`src/rtl/ls_pkg.sv`:
```
// Shared types and helpers for the DMEM load/store arbiter: access sizes,
// DMA sequencer states, byte-enable generation and alignment checking.
package ls_pkg;

  typedef enum logic [1:0] {
    BYTE = 2'b00,
    HALF = 2'b01,
    WORD = 2'b10
  } ls_size_e;

  typedef enum logic [1:0] {
    IDLE,
    BURST,
    DONE
  } dma_state_e;

  // Size code 2'b11 falls through to the word case everywhere.
  function automatic logic [3:0] be_from_size(input logic [1:0] size, input logic [1:0] addr);
    logic [3:0] be;
    if (size == BYTE)      be = 4'b0001 << addr;
    else if (size == HALF) be = addr[1] ? 4'b1100 : 4'b0011;
    else                   be = 4'b1111;
    return be;
  endfunction

  function automatic logic is_misaligned(input logic [1:0] size, input logic [1:0] addr);
    logic mis;
    if (size == BYTE)      mis = 1'b0;
    else if (size == HALF) mis = addr[0];
    else                   mis = (addr != 2'b00);
    return mis;
  endfunction

endpackage

```
`src/rtl/ls_ctrl_pipe.sv`:
```
// Two-stage EX->DF->WB register chain carrying DMEM controls (consumed in DF)
// and the load/DMA sideband (consumed in WB).
module ls_ctrl_pipe #(
  parameter int AW = 10
) (
  input  logic          clk,
  input  logic          rst,
  input  logic          ex_en,
  input  logic          ex_we,
  input  logic [3:0]    ex_be,
  input  logic [AW-1:0] ex_addr,
  input  logic          ex_su_load,
  input  logic          ex_uns,
  input  logic [1:0]    ex_rot,
  input  logic          ex_dma_rd,
  output logic          df_en,
  output logic          df_we,
  output logic [3:0]    df_be,
  output logic [AW-1:0] df_addr,
  output logic          wb_su_load,
  output logic          wb_uns,
  output logic [1:0]    wb_rot,
  output logic          wb_dma_rd
);

  logic       df_su_load;
  logic       df_uns;
  logic [1:0] df_rot;
  logic       df_dma_rd;

  always_ff @(posedge clk or posedge rst) begin
    if (rst) begin
      df_en      <= 1'b0;
      df_we      <= 1'b0;
      df_be      <= 4'b0000;
      df_addr    <= '0;
      df_su_load <= 1'b0;
      df_uns     <= 1'b0;
      df_rot     <= 2'b00;
      df_dma_rd  <= 1'b0;
    end else begin
      df_en      <= ex_en;
      df_we      <= ex_we;
      df_be      <= ex_be;
      df_addr    <= ex_addr;
      df_su_load <= ex_su_load;
      df_uns     <= ex_uns;
      df_rot     <= ex_rot;
      df_dma_rd  <= ex_dma_rd;
    end
  end

  always_ff @(posedge clk or posedge rst) begin
    if (rst) begin
      wb_su_load <= 1'b0;
      wb_uns     <= 1'b0;
      wb_rot     <= 2'b00;
      wb_dma_rd  <= 1'b0;
    end else begin
      wb_su_load <= df_su_load;
      wb_uns     <= df_uns;
      wb_rot     <= df_rot;
      wb_dma_rd  <= df_dma_rd;
    end
  end

endmodule

```
`src/rtl/dmem_ls_arbiter.sv`:
```
// Single-port DMEM arbiter between the scalar-unit load/store path and the
// DMA burst engine, with a starvation guard so DMA always makes progress.
module dmem_ls_arbiter
  import ls_pkg::*;
#(
  parameter int ADDR_W     = 12,
  parameter int LEN_W      = 8,
  parameter int STARVE_MAX = 4
) (
  input  logic              clk,
  input  logic              rst,
  input  logic              su_valid,
  input  logic              su_load,
  input  logic [1:0]        su_size,
  input  logic              su_uns,
  input  logic [ADDR_W-1:0] su_addr,
  output logic              su_stall,
  output logic              su_misalign,
  input  logic              dma_req,
  input  logic              dma_wr,
  input  logic [ADDR_W-1:0] dma_addr,
  input  logic [LEN_W-1:0]  dma_len,
  output logic              dma_busy,
  output logic              dma_beat,
  output logic              dma_rd_valid,
  output logic              dma_done,
  output logic              dmem_en,
  output logic              dmem_we,
  output logic [3:0]        dmem_be,
  output logic [ADDR_W-3:0] dmem_addr,
  output logic [1:0]        ex_rot,
  output logic              ex_su_byte_ls,
  output logic              ex_su_half_ls,
  output logic [1:0]        wb_rot,
  output logic              wb_su_load,
  output logic              wb_su_uns_ls,
  output logic              ls_drive_ls
);

  localparam int WA_W = ADDR_W - 2;
  localparam int SC_W = $clog2(STARVE_MAX + 1);

  dma_state_e       state, state_next;
  logic [WA_W-1:0]  beat_addr;
  logic [LEN_W-1:0] count;
  logic             burst_wr;
  logic [SC_W-1:0]  starve_cnt;

  logic            misalign, su_ok, in_burst, starved;
  logic            dma_grant, su_grant, su_sub;
  logic            ex_en, ex_we, ex_su_load, ex_uns, ex_dma_rd;
  logic [3:0]      ex_be;
  logic [WA_W-1:0] ex_addr;
  logic [1:0]      ex_ls_rot;
  logic            wb_dma_rd, wb_uns;
  logic            unused_addr_lsbs;

  assign unused_addr_lsbs = ^dma_addr[1:0];

  // DMA takes the slot in BURST whenever the SU cannot use it, or when starved.
  assign misalign  = su_valid && is_misaligned(su_size, su_addr[1:0]);
  assign su_ok     = su_valid && !misalign;
  assign in_burst  = (state == BURST);
  assign starved   = (starve_cnt == SC_W'(STARVE_MAX));
  assign dma_grant = in_burst && (!su_ok || starved);
  assign su_grant  = su_ok && !dma_grant;
  assign su_sub    = (su_size == BYTE) || (su_size == HALF);

  assign su_stall      = su_ok && dma_grant;
  assign su_misalign   = misalign;
  assign dma_beat      = dma_grant;
  assign dma_busy      = (state != IDLE);
  assign dma_done      = (state == DONE);
  assign ex_rot        = (su_grant && su_sub) ? su_addr[1:0] : 2'b00;
  assign ex_su_byte_ls = su_grant && (su_size == BYTE);
  assign ex_su_half_ls = su_grant && (su_size == HALF);

  always_comb begin
    ex_en      = su_grant || dma_grant;
    ex_we      = 1'b0;
    ex_be      = 4'b0000;
    ex_addr    = '0;
    ex_su_load = 1'b0;
    ex_uns     = 1'b0;
    ex_ls_rot  = 2'b00;
    ex_dma_rd  = 1'b0;
    if (su_grant) begin
      ex_we      = !su_load;
      ex_be      = su_load ? 4'b0000 : be_from_size(su_size, su_addr[1:0]);
      ex_addr    = su_addr[ADDR_W-1:2];
      ex_su_load = su_load;
      ex_uns     = su_load && su_uns;
      ex_ls_rot  = su_load ? su_addr[1:0] : 2'b00;
    end else if (dma_grant) begin
      ex_we     = burst_wr;
      ex_be     = burst_wr ? 4'b1111 : 4'b0000;
      ex_addr   = beat_addr;
      ex_dma_rd = !burst_wr;
    end
  end

  always_ff @(posedge clk or posedge rst) begin
    if (rst) state <= IDLE;
    else     state <= state_next;
  end

  always_comb begin
    state_next = state;
    case (state)
      IDLE:    if (dma_req) state_next = BURST;
      BURST:   if (dma_grant && count == '0) state_next = DONE;
      DONE:    state_next = IDLE;
      default: state_next = IDLE;
    endcase
  end

  // Burst address wraps naturally at the DMEM size.
  always_ff @(posedge clk or posedge rst) begin
    if (rst) begin
      beat_addr <= '0;
      count     <= '0;
      burst_wr  <= 1'b0;
    end else if (state == IDLE && dma_req) begin
      beat_addr <= dma_addr[ADDR_W-1:2];
      count     <= dma_len;
      burst_wr  <= dma_wr;
    end else if (dma_grant) begin
      beat_addr <= beat_addr + 1'b1;
      count     <= count - 1'b1;
    end
  end

  always_ff @(posedge clk or posedge rst) begin
    if (rst)                                 starve_cnt <= '0;
    else if (dma_grant)                      starve_cnt <= '0;
    else if (in_burst && su_grant && !starved) starve_cnt <= starve_cnt + 1'b1;
  end

  ls_ctrl_pipe #(.AW(WA_W)) u_pipe (
    .clk        (clk),
    .rst        (rst),
    .ex_en      (ex_en),
    .ex_we      (ex_we),
    .ex_be      (ex_be),
    .ex_addr    (ex_addr),
    .ex_su_load (ex_su_load),
    .ex_uns     (ex_uns),
    .ex_rot     (ex_ls_rot),
    .ex_dma_rd  (ex_dma_rd),
    .df_en      (dmem_en),
    .df_we      (dmem_we),
    .df_be      (dmem_be),
    .df_addr    (dmem_addr),
    .wb_su_load (wb_su_load),
    .wb_uns     (wb_uns),
    .wb_rot     (wb_rot),
    .wb_dma_rd  (wb_dma_rd)
  );

  assign dma_rd_valid = wb_dma_rd;
  assign wb_su_uns_ls = wb_uns;
  assign ls_drive_ls  = wb_su_load;

endmodule

```
`config.mk`:
```
export PLATFORM = asap7
export DESIGN_NAME = dmem_ls_arbiter
export DESIGN_NICKNAME = d
export VERILOG_FILES = /design/src/rtl/ls_pkg.sv /design/src/rtl/ls_ctrl_pipe.sv /design/src/rtl/dmem_ls_arbiter.sv
export SDC_FILE = /design/constraint.sdc
export NUM_CORES = 1
export LEC_CHECK = 0
export BUFFER_PORTS_ARGS = -buffer_cell BUFx3_ASAP7_75t_R
export CAP_MARGIN = 40
export CORE_ASPECT_RATIO = 1.4
export CORE_UTILIZATION = 45
export CORNER = WC
export DETAILED_ROUTE_END_ITERATION = 10
export PLACE_DENSITY = 0.76
export SLEW_MARGIN = 10
export SYNTH_ARGS = -nofsm -noshare
export SYNTH_HDL_FRONTEND = slang
export SYNTH_HIERARCHICAL = 1
export SYNTH_MINIMUM_KEEP_SIZE = 0
export SYNTH_SLANG_ARGS = --single-unit
export TNS_END_PERCENT = 20
```
`constraint.sdc`:
```
# times in ps, capacitances in fF
create_clock -name clk -period 1030 [get_ports clk]
set_input_delay 206 -clock clk [delete_from_list [all_inputs] [get_ports clk]]
set_output_delay 206 -clock clk [all_outputs]
set_load 2 [all_outputs]
```
==> out/metrics.csv, run 1 <==
metric;value;unit
tightest_slew;173.1;ps
finalSetupViolCount;0;
crit_path_end_kind;primary output;
syn_area;38.77;µm²
dpl_cell_area;46.96;µm²
place.detailed.hpwl;542.9;µm
p_int;78.39;µW
grt_pass1_vias;2725;
hold_path.class;register to register;
top_level_pins;72;
grt_usage;0.07122;
pwr_density;2517;nW/µm²
post-route-period-util;0.7440;
top_cell_type_s_share_of_synthesized_area;0.4889;
drtAntennaViolNets;0;
swShare;0.3430;
vias_per_cell;6.094;
synthesized_area_fraction_occupied_by_ao_oa_aoi_and_oai_cells;0.2114;
relative_max_transition_margin;0.4591;
p_comb_frac;0.341;
drt-wirelength-per-cell;1.548;µm
area_of_the_core;83.98;µm²
floorplan.die_area;127.8;µm²
worst_setup_start_kind;primary input;
global_route.overflow_total;0;
totalNegativeSetupSlack;0;ps
seq_area_frac_synth;0.4889;
maximum_clock_frequency;1.305;GHz
netSwitchingPower;41.17;µW
num-nets-final;416;
netlist.top_cell.by_area;DFFASRHQNx1_ASAP7_75t_R;
worst_path_dominant_cell_family;buffers and inverters;
die_width;9.844;µm
finalMaxSlewViolations;0;
worstPathMaxFanout;24;
gp_routability_congestion;0.4990;
cts_htree_levels;2;
cts_root_buf;BUFx4_ASAP7_75t_R;
synth_cell_type_count;32;
timing.critical_path.depth;6;
cts.repair_timing.setup_buffer_count;0;
required;824;ps
tritoncts;built;
row_count;40;
synth_top_cells_by_area;DFFASRHQNx1_ASAP7_75t_R 49%, AO32x1_ASAP7_75t_R 5.4%, INVx3_ASAP7_75t_R 5.1%;
finalCriticalPeriod;766.3;ps
num_antenna_cells;0;
path_class;primary input to primary output;
main_combinational_cell_family_by_area_after_synthesis;compound AO/OA/AOI/OAI gates;
syn-instance-count;277;
path_clk_slew;40;ps
clkPwrFrac;0.188;
drc_errors;0;
ff2ff_path_depth;6;
power.static_leakage;494.7;nW
arrival;560;ps
sequentialPowerShare;0.471;
yosys.area_share.adder;0;
yosys.area_share.xor_xnor;0.008274;
drt_first_pass_iters;3;
detailroute.via_count;2779;
peakVddDrop;0.9611;mV
finalHoldWorstSlack;74.09;ps
worst_path_max_delay_cell;INVx2_ASAP7_75t_R;
hold_buffers;0;
postSynthRegisterBits;50;
dr.first_iter.drc_count;77;
fin_util;0.5681;
wl;706;µm
hold_depth;1;
post_route_cells_drive_above_1_share;0.3803;
cts_repair_resize_count;0;
synthesis.area_per_instance;0.1400;µm²
run_status;completed;
crit_path_cell_trace;BUFx3 -> OR2x2 -> AO21x2 -> OAI21x1 -> INVx2 -> BUFx3;
finish.instance_area;47.71;µm²
initial_core_util;0.4616;
port-buffer-count;69;
report.final.hold_viol_count;0;
grt_max_degree;27;
yosys.area_share.simple;0.1335;
worstPathBufferInverterCount;3;
fin_worst_skew;5.063;ps
max_clock_buf_depth;2;
cts.sinks;50;
slowest_delay;93;ps
cpMostUsedCell;BUFx3_ASAP7_75t_R;
worst_skew_pair.late_latency;84;ps
area_growth;23.05;%
ys_warnings;33;
cap_viol_max_count;0;
fp.dieH;12.98;µm
global_route_wire_length_before_repair;1.170;mm
rsz_0062_raised_after_global_routing;false;
cts_made_buffers;5;
## layer usage
| layer | routed length, µm | share of wire | global-route usage | up-vias |
|---|---|---|---|---|
| M7 | 0 | 0 | 0 | - |
| M6 | 0 | 0 | 0 | 0 |
| M4 | 68 | 0.096 | 0.02461 | 44 |
| M1 | - | - | - | 1045 |
| M3 | 368 | 0.52 | 0.1592 | 186 |
| M2 | 224 | 0.32 | 0.1304 | 1504 |
| M5 | 45 | 0.064 | 0.03381 | 0 |
## logic make-up after synthesis
group / Yosys count
buffers and inverters: 93
AO/OA/AOI/OAI: 72
AND/OR/NAND/NOR: 58
flip-flops: 50
XOR/XNOR: 2
other: 2
## registers in the layout (all words and copies together), names as in the netlist, 2 cells and up
name and count:
beat_addr 10, count 8, starve_cnt 3, state 2, u_pipe/df_addr 10, u_pipe/df_be 4
u_pipe/df_rot 2, u_pipe/wb_rot 2
## final timing paths
check / slack [ps] / to / startpoint
min in group asynchronous: 138 / u_pipe/df_en$_DFF_PP0_ / rst
worst max register to register: 471 / beat_addr[5]$_DFFE_PP0P_ / state[0]$_DFFE_PP0P_
worst max-delay path: 264 / dma_beat / su_addr[0]
worst min register to register: 74 / u_pipe/wb_rot[1]$_DFF_PP0_ / u_pipe/df_rot[1]$_DFF_PP0_
max in group asynchronous: 804 / beat_addr[4]$_DFFE_PP0P_ / rst
worst min-delay path: 74 / u_pipe/wb_rot[1]$_DFF_PP0_ / u_pipe/df_rot[1]$_DFF_PP0_
## per-stage QoR
| step | power [mW] | setup WS [ps] | std cells |
|---|---|---|---|
| after floorplan | 0.09351 | 375.5 | 325 |
| after global placement | 0.09773 | 262.4 | 448 |
| after detailed placement | 0.09846 | 263.9 | 448 |
| after CTS | 0.1204 | 262.5 | 456 |
| after global routing | 0.1249 | 243.4 | 456 |
| final | 0.1201 | 263.7 | 456 |
## Yosys cell counts
cell type	number
AND2x2_ASAP7_75t_R	8
AND3x1_ASAP7_75t_R	15
AND4x1_ASAP7_75t_R	2
AO21x1_ASAP7_75t_R	16
AO21x2_ASAP7_75t_R	2
AO221x1_ASAP7_75t_R	1
AO22x1_ASAP7_75t_R	1
AO32x1_ASAP7_75t_R	18
AO33x2_ASAP7_75t_R	1
AOI21x1_ASAP7_75t_R	9
AOI221x1_ASAP7_75t_R	1
AOI22x1_ASAP7_75t_R	1
BUFx2_ASAP7_75t_R	21
BUFx3_ASAP7_75t_R	1
BUFx6f_ASAP7_75t_R	5
DFFASRHQNx1_ASAP7_75t_R	50
INVx1_ASAP7_75t_R	38
INVx2_ASAP7_75t_R	1
INVx3_ASAP7_75t_R	27
NAND2x1_ASAP7_75t_R	13
NOR2x1_ASAP7_75t_R	1
NOR3x1_ASAP7_75t_R	1
OA211x2_ASAP7_75t_R	5
OA21x2_ASAP7_75t_R	9
OA222x2_ASAP7_75t_R	3
OAI21x1_ASAP7_75t_R	3
OAI22x1_ASAP7_75t_R	2
OR2x2_ASAP7_75t_R	7
OR3x1_ASAP7_75t_R	11
TIEHIx1_ASAP7_75t_R	2
XNOR2x2_ASAP7_75t_R	1
XOR2x2_ASAP7_75t_R	1
## cell type report
| class | count | area (µm²) |
|---|---|---|
| clock buffers | 6 | 0.5832 |
| tie cells | 50 | 2.187 |
| repair buffers | 70 | 6.109 |
| fillers | 466 | 36.28 |
| well taps | 80 | 2.333 |
| multi-input cells | 132 | 13.69 |
| flip-flops and latches | 50 | 18.95 |
| clock inverters | 2 | 0.1604 |
| inverters | 66 | 3.689 |
## cell usage in the layout, fill, tap and decap left out, drive strengths merged
master,count
OA222,3
AOI22,1
AOI221,1
NOR2,1
AND4,2
OA21,9
XOR2,1
OAI21,3
NOR3,1
AND3,15
OR3,11
AO221,1
TIEHI,50
INV,68
AOI21,9
OAI22,2
BUF,76
AO33,1
AND2,8
DFFASRHQN,50
NAND2,13
AO32,18
OR2,7
OA211,5
AO22,1
XNOR2,1
AO21,18
## power by group through the flow
stage | Clock [mW] | Combinational [mW] | Sequential (mW)
after floorplan | 0 | 0.0370 | 0.0566
after global placement | 0 | 0.0403 | 0.0575
after detailed placement | 0 | 0.0409 | 0.0576
after CTS | 0.0229 | 0.0411 | 0.0565
after global routing | 0.0242 | 0.0435 | 0.0572
final | 0.0225 | 0.0410 | 0.0565
(Power assumes the default switching activity.)
==> inputs of run 2 (changes only) <==
==> constraint.sdc (replaced) <==
# times in ps, capacitances in fF
create_clock -name clk -period 790 [get_ports clk]
set_input_delay 158 -clock clk [delete_from_list [all_inputs] [get_ports clk]]
set_output_delay 158 -clock clk [all_outputs]
set_load 2 [all_outputs]
==> run 2 against run 1 <==
Clock skew is 0.31 ps higher. Combinational power up 30%. First-iteration DRC count is 48% lower. Largest cell class unchanged. Critical endpoint is now ex_su_half_ls. Total power is 33% higher. Register-to-register slack got worse by 260 ps. Largest power group unchanged. Non-clock buffer count increased by 1.
==> out/metrics.csv, run 2 (same netlist as run 1, synthesis figures left out) <==
metric;value;unit
run_status;completed;
area_of_the_core;83.98;µm²
slowest_delay;118;ps
cts_repair_resize_count;0;
wirelength_m2;235;µm
grt_max_degree;27;
place.detailed.hpwl;549.6;µm
cts_htree_levels;2;
drc_errors;0;
finish.instance_area;47.94;µm²
dr.first_iter.drc_count;40;
vias_per_cell;5.963;
cts_root_buf;BUFx4_ASAP7_75t_R;
fill_cells;453;
worst_path_max_delay_cell;DFFASRHQNx1_ASAP7_75t_R;
p_comb_frac;0.332;
hold_depth;1;
initial_core_util;0.4616;
fin_worst_skew;5.373;ps
num-nets-final;417;
tightest_slew;174.2;ps
swShare;0.3370;
route.m3.wl;368;µm
finalMaxSlewViolations;0;
most_frequent_cells_in_the_layout;69 x BUFx3_ASAP7_75t_R, 50 x DFFASRHQNx1_ASAP7_75t_R, 50 x TIEHIx1_ASAP7_75t_R, 38 x INVx1_ASAP7_75t_R, 27 x INVx3_ASAP7_75t_R;
p_int;105.7;µW
detailroute.wirelength.m4;59;µm
netSwitchingPower;53.98;µW
sequentialPowerShare;0.459;
cts_made_buffers;5;
report.final.hold_viol_count;0;
post_route_cells_drive_above_1_share;0.3820;
finalSetupViolCount;0;
dpl_cell_area;47.04;µm²
rsz_0062_raised_after_global_routing;false;
post-route-period-util;0.8138;
tritoncts;built;
drt-wirelength-per-cell;1.532;µm
peakVddDrop;1.206;mV
pwr_density;3341;nW/µm²
arrival;485;ps
timing.rr.start;state[0]$_DFFE_PP0P_;
totalNegativeSetupSlack;0;ps
grt_usage;0.06893;
cts.repair_timing.setup_buffer_count;0;
die_width;9.844;µm
rr_endpoint;beat_addr[5]$_DFFE_PP0P_;
worst_path_dominant_cell_family;simple AND/OR/NAND/NOR gates;
worst_skew_pair.late_latency;83;ps
cap_viol_max_count;0;
maximum_clock_frequency;1.555;GHz
min_from;u_pipe/df_dma_rd$_DFF_PP0_;
finalCriticalPeriod;642.9;ps
row_count;40;
port-buffer-count;69;
path_clk_slew;43;ps
most_common_cell_after_layout_fill_and_taps_aside;BUFx3_ASAP7_75t_R;
num_antenna_cells;0;
cts.sinks;50;
power.static_leakage;499.7;nW
worst_setup_start_kind;register;
ff2ff_setup_slack;212;ps
ff2ff_path_depth;7;
worstPathMaxFanout;19;
drtAntennaViolNets;0;
top_level_pins;72;
worstPathBufferInverterCount;2;
worst_hold_end;u_pipe/wb_dma_rd$_DFF_PP0_;
drt_first_pass_iters;2;
detailroute.via_count;2725;
hold_path.class;register to register;
gp_routability_congestion;0.5046;
global_route_wire_length_before_repair;1.143;mm
crit_path_end_kind;primary output;
required;632;ps
global_route.overflow_total;0;
relative_max_transition_margin;0.4555;
hold_buffers;0;
floorplan.die_area;127.8;µm²
largest_registers_in_the_final_layout;beat_addr (10), u_pipe/df_addr (10), count (8);
area_growth;23.66;%
wl;700;µm
crit_path_cell_trace;INVx1 -> AND2x2 -> AOI21x1 -> AND3x1 -> BUFx3;
grt_pass1_vias;2650;
max_clock_buf_depth;2;
path_class;register to primary output;
timing.critical_path.depth;5;
fp.dieH;12.98;µm
clkPwrFrac;0.208;
run 2: cell count changes in the layout (fill, tap and decap cells not counted):
| cell | change |
|---|---|
| BUFx10_ASAP7_75t_R | +1 |
| INVx3_ASAP7_75t_R | -1 |
| INVx5_ASAP7_75t_R | +1 |
run 2: metrics by stage:
step           power (mW)  hold WS, ps  utilization  worst slack, ps  std cells
2_1_floorplan      0.1218        74.25            -            231.5        325
3_3_place_gp       0.1273        74.49       0.5601            172.7        449
3_5_place_dp       0.1282        74.61       0.5601            169.6        449
4_1_cts            0.1607        69.94       0.5708            147.2        457
5_1_grt            0.1662        68.07       0.5708            126.1        457
6_report           0.1602        69.81       0.5708            147.1        457
run 2: final cells by class:
type / count / area (µm²) / share of cell area
clock buffer: 6 / 0.7144 / 0.01490
clock inverter: 2 / 0.1895 / 0.003954
inverter: 66 / 3.689 / 0.07695
multi-input combinational: 132 / 13.69 / 0.2856
sequential: 50 / 18.95 / 0.3954
tap: 80 / 2.333 / 0.04866
tie: 50 / 2.187 / 0.04562
timing repair buffer: 71 / 6.182 / 0.1290
run 2: how the worst max path moves through the flow:
stage | startpoint | end | slack (ps)
floorplan | su_size[1] | ex_rot[0] | 232
global placement | su_addr[0] | ex_su_byte_ls | 173
detailed placement | su_addr[0] | ex_su_byte_ls | 170
CTS | state[0]$_DFFE_PP0P_ | ex_su_half_ls | 147
global route | state[0]$_DFFE_PP0P_ | ex_su_half_ls | 126
finish | state[0]$_DFFE_PP0P_ | ex_su_half_ls | 147
run 2: layer usage:
layer / global-route usage / up-vias / share of wire
M1: - / 1047 / -
M2: 0.1372 / 1464 / 0.34
M3: 0.1526 / 171 / 0.53
M4: 0.02177 / 43 / 0.084
M5: 0.02453 / 0 / 0.051
M6: 0 / 0 / 0
M7: 0 / - / 0
run 2: power groups by stage:
stage                     Combinational (mW)  Sequential, mW  Clock (mW)
after floorplan                       0.0481          0.0737           0
after CTS                             0.0533          0.0735      0.0339
final                                 0.0532          0.0736      0.0334
after global placement                0.0525          0.0748           0
after global routing                  0.0561          0.0745      0.0356
after detailed placement              0.0531          0.0750           0
==> inputs of run 3 (changes only) <==
--- a/config.mk
+++ b/config.mk
@@ -11,7 +11,7 @@
 export CORE_UTILIZATION = 45
 export CORNER = WC
 export DETAILED_ROUTE_END_ITERATION = 10
-export PLACE_DENSITY = 0.76
+export PLACE_DENSITY = 0.78
 export SLEW_MARGIN = 10
 export SYNTH_ARGS = -nofsm -noshare
 export SYNTH_HDL_FRONTEND = slang
==> constraint.sdc (replaced) <==
# times in ps, capacitances in fF
create_clock -name clk -period 552 [get_ports clk]
set_input_delay 110.4 -clock clk [delete_from_list [all_inputs] [get_ports clk]]
set_output_delay 110.4 -clock clk [all_outputs]
set_load 2 [all_outputs]
==> run 3 against run 2 <==
Die area unchanged. Utilization increased by 0.52 points. Clock-buffer cell count increased by 1. Largest cell class unchanged. Hold slack got worse by 28 ps. Sequential share of layout area decreased by 0.36 points. Critical path type unchanged. Worst setup slack got worse by 120 ps. Register-to-register slack got worse by 98 ps. Combinational power increased by 43%. Sequential cell count unchanged. Critical endpoint is now dma_beat. Via count increased by 1.4%.
==> out/metrics.csv, run 3 (same netlist as run 1, synthesis figures left out) <==
metric;value;unit
worst_path_max_delay_cell;DFFASRHQNx1_ASAP7_75t_R;
ff2ff_path_depth;5;
multi_input_area;13.75;µm²
grt_pass1_vias;2578;
port-buffer-count;69;
slowest_delay;108;ps
report.final.hold_viol_count;0;
worstPathMaxFanout;15;
drtAntennaViolNets;0;
crit_path_cell_trace;INVx1 -> AND3x1 -> OAI21x1 -> INVx2 -> BUFx3;
fill_cells;458;
arrival;418;ps
timing.critical_path.depth;5;
dr.first_iter.drc_count;82;
row_count;40;
hold_path.class;primary input to asynchronous set/reset pin;
fp.dieH;12.98;µm
dpl.cell_count;452;
die_width;9.844;µm
run_status;completed;
worst_setup_start_kind;register;
rsz_0062_raised_after_global_routing;false;
place.detailed.hpwl;544.4;µm
cap_viol_max_count;0;
crit_path_end_kind;primary output;
top_level_pins;72;
finalSetupViolCount;0;
totalNegativeSetupSlack;0;ps
num-nets-final;421;
worst_path_dominant_cell_family;buffers and inverters;
power.static_leakage;510.9;nW
tightest_slew;165.6;ps
gp_routability_congestion;0.5105;
grt_max_degree;27;
drt-wirelength-per-cell;1.516;µm
peakVddDrop;1.804;mV
worstPathBufferInverterCount;3;
area_growth;24.78;%
finalCriticalPeriod;528.9;ps
final-seq-area;18.95;µm²
cts_root_buf;BUFx4_ASAP7_75t_R;
post_route_cells_drive_above_1_share;0.3885;
required;442;ps
most_common_cell_after_layout_fill_and_taps_aside;BUFx3_ASAP7_75t_R;
most_frequent_cells_in_the_layout;70 x BUFx3_ASAP7_75t_R, 50 x DFFASRHQNx1_ASAP7_75t_R, 50 x TIEHIx1_ASAP7_75t_R, 38 x INVx1_ASAP7_75t_R, 27 x INVx3_ASAP7_75t_R;
tritoncts;built;
vias_per_cell;5.993;
path_clk_slew;40;ps
largest_registers_in_the_final_layout;beat_addr (10), u_pipe/df_addr (10), count (8);
placement.setup.worst_slack;65.32;ps
num_antenna_cells;0;
pwr_density;4787;nW/µm²
cts_made_buffers;5;
floorplan.die_area;127.8;µm²
global_route_wire_length_before_repair;1.132;mm
global_route.overflow_total;0;
instances_no_fill;461;
post-route-period-util;0.9581;
cts.sinks;50;
detailroute.via_count;2763;
fin_worst_skew;6.150;ps
drt_first_pass_iters;2;
grt_usage;0.06784;
wl;699;µm
drc_errors;0;
max_clock_buf_depth;2;
area_of_the_core;83.98;µm²
path_class;register to primary output;
worst_skew_pair.late_latency;83;ps
maximum_clock_frequency;1.891;GHz
initial_core_util;0.4616;
post-route-worst-setup-slack;23.14;ps
cts_htree_levels;2;
finalMaxSlewViolations;0;
relative_max_transition_margin;0.4823;
run 3: through the flow:
stage | hold WS (ps) | power [mW] | instance area (µm²) | utilization
global route | 39.32 | 0.2399 | 48.38 | 0.5760
global placement | 74.53 | 0.1822 | 47.27 | 0.5628
finish | 42.19 | 0.2316 | 48.38 | 0.5760
floorplan | 74.25 | 0.1741 | 40.87 | -
detailed placement | 74.57 | 0.1833 | 47.27 | 0.5628
CTS | 41.50 | 0.2328 | 48.32 | 0.5753
run 3: final cells by class:
type,instances,area share
sequential,50,0.3918
tap,80,0.04822
timing repair buffer,75,0.1341
multi-input combinational,132,0.2842
tie,50,0.04521
clock inverter,1,0.001808
clock buffer,7,0.01838
inverter,66,0.07625
run 3: final timing paths:
path	startpoint	endpoint	slack [ps]
max in group asynchronous	rst	beat_addr[9]$_DFFE_PP0P_	422
min in group clk	su_uns	u_pipe/df_uns$_DFF_PP0_	43
setup reg to reg	state[1]$_DFFE_PP0P_	u_pipe/df_be[2]$_DFF_PP0_	114
hold / removal	rst	u_pipe/df_en$_DFF_PP0_	42
hold reg to reg	u_pipe/df_su_load$_DFF_PP0_	u_pipe/wb_su_load$_DFF_PP0_	73
setup / recovery	starve_cnt[2]$_DFFE_PP0P_	dma_beat	23
run 3: per-layer routing:
metal  wire length [µm]  GRT usage  part of all wire
M2                  228     0.1419              0.33
M3                  370     0.1448              0.53
M4                   61    0.01862             0.087
M5                   40    0.02685             0.057
M6                    0          0                 0
M7                    0          0                 0
run 3: power by group:
part | switching [mW] | internal, mW
clock | 0.0260 | 0.0243
combinational | 0.0344 | 0.0412
sequential | 0.0154 | 0.0897
run 3: what timing repair did:
action                                  CTS  global route
gates resized for setup                   0             1
endpoints found under the setup margin    1             1
setup buffers                             1             0
hold buffers                              0             0
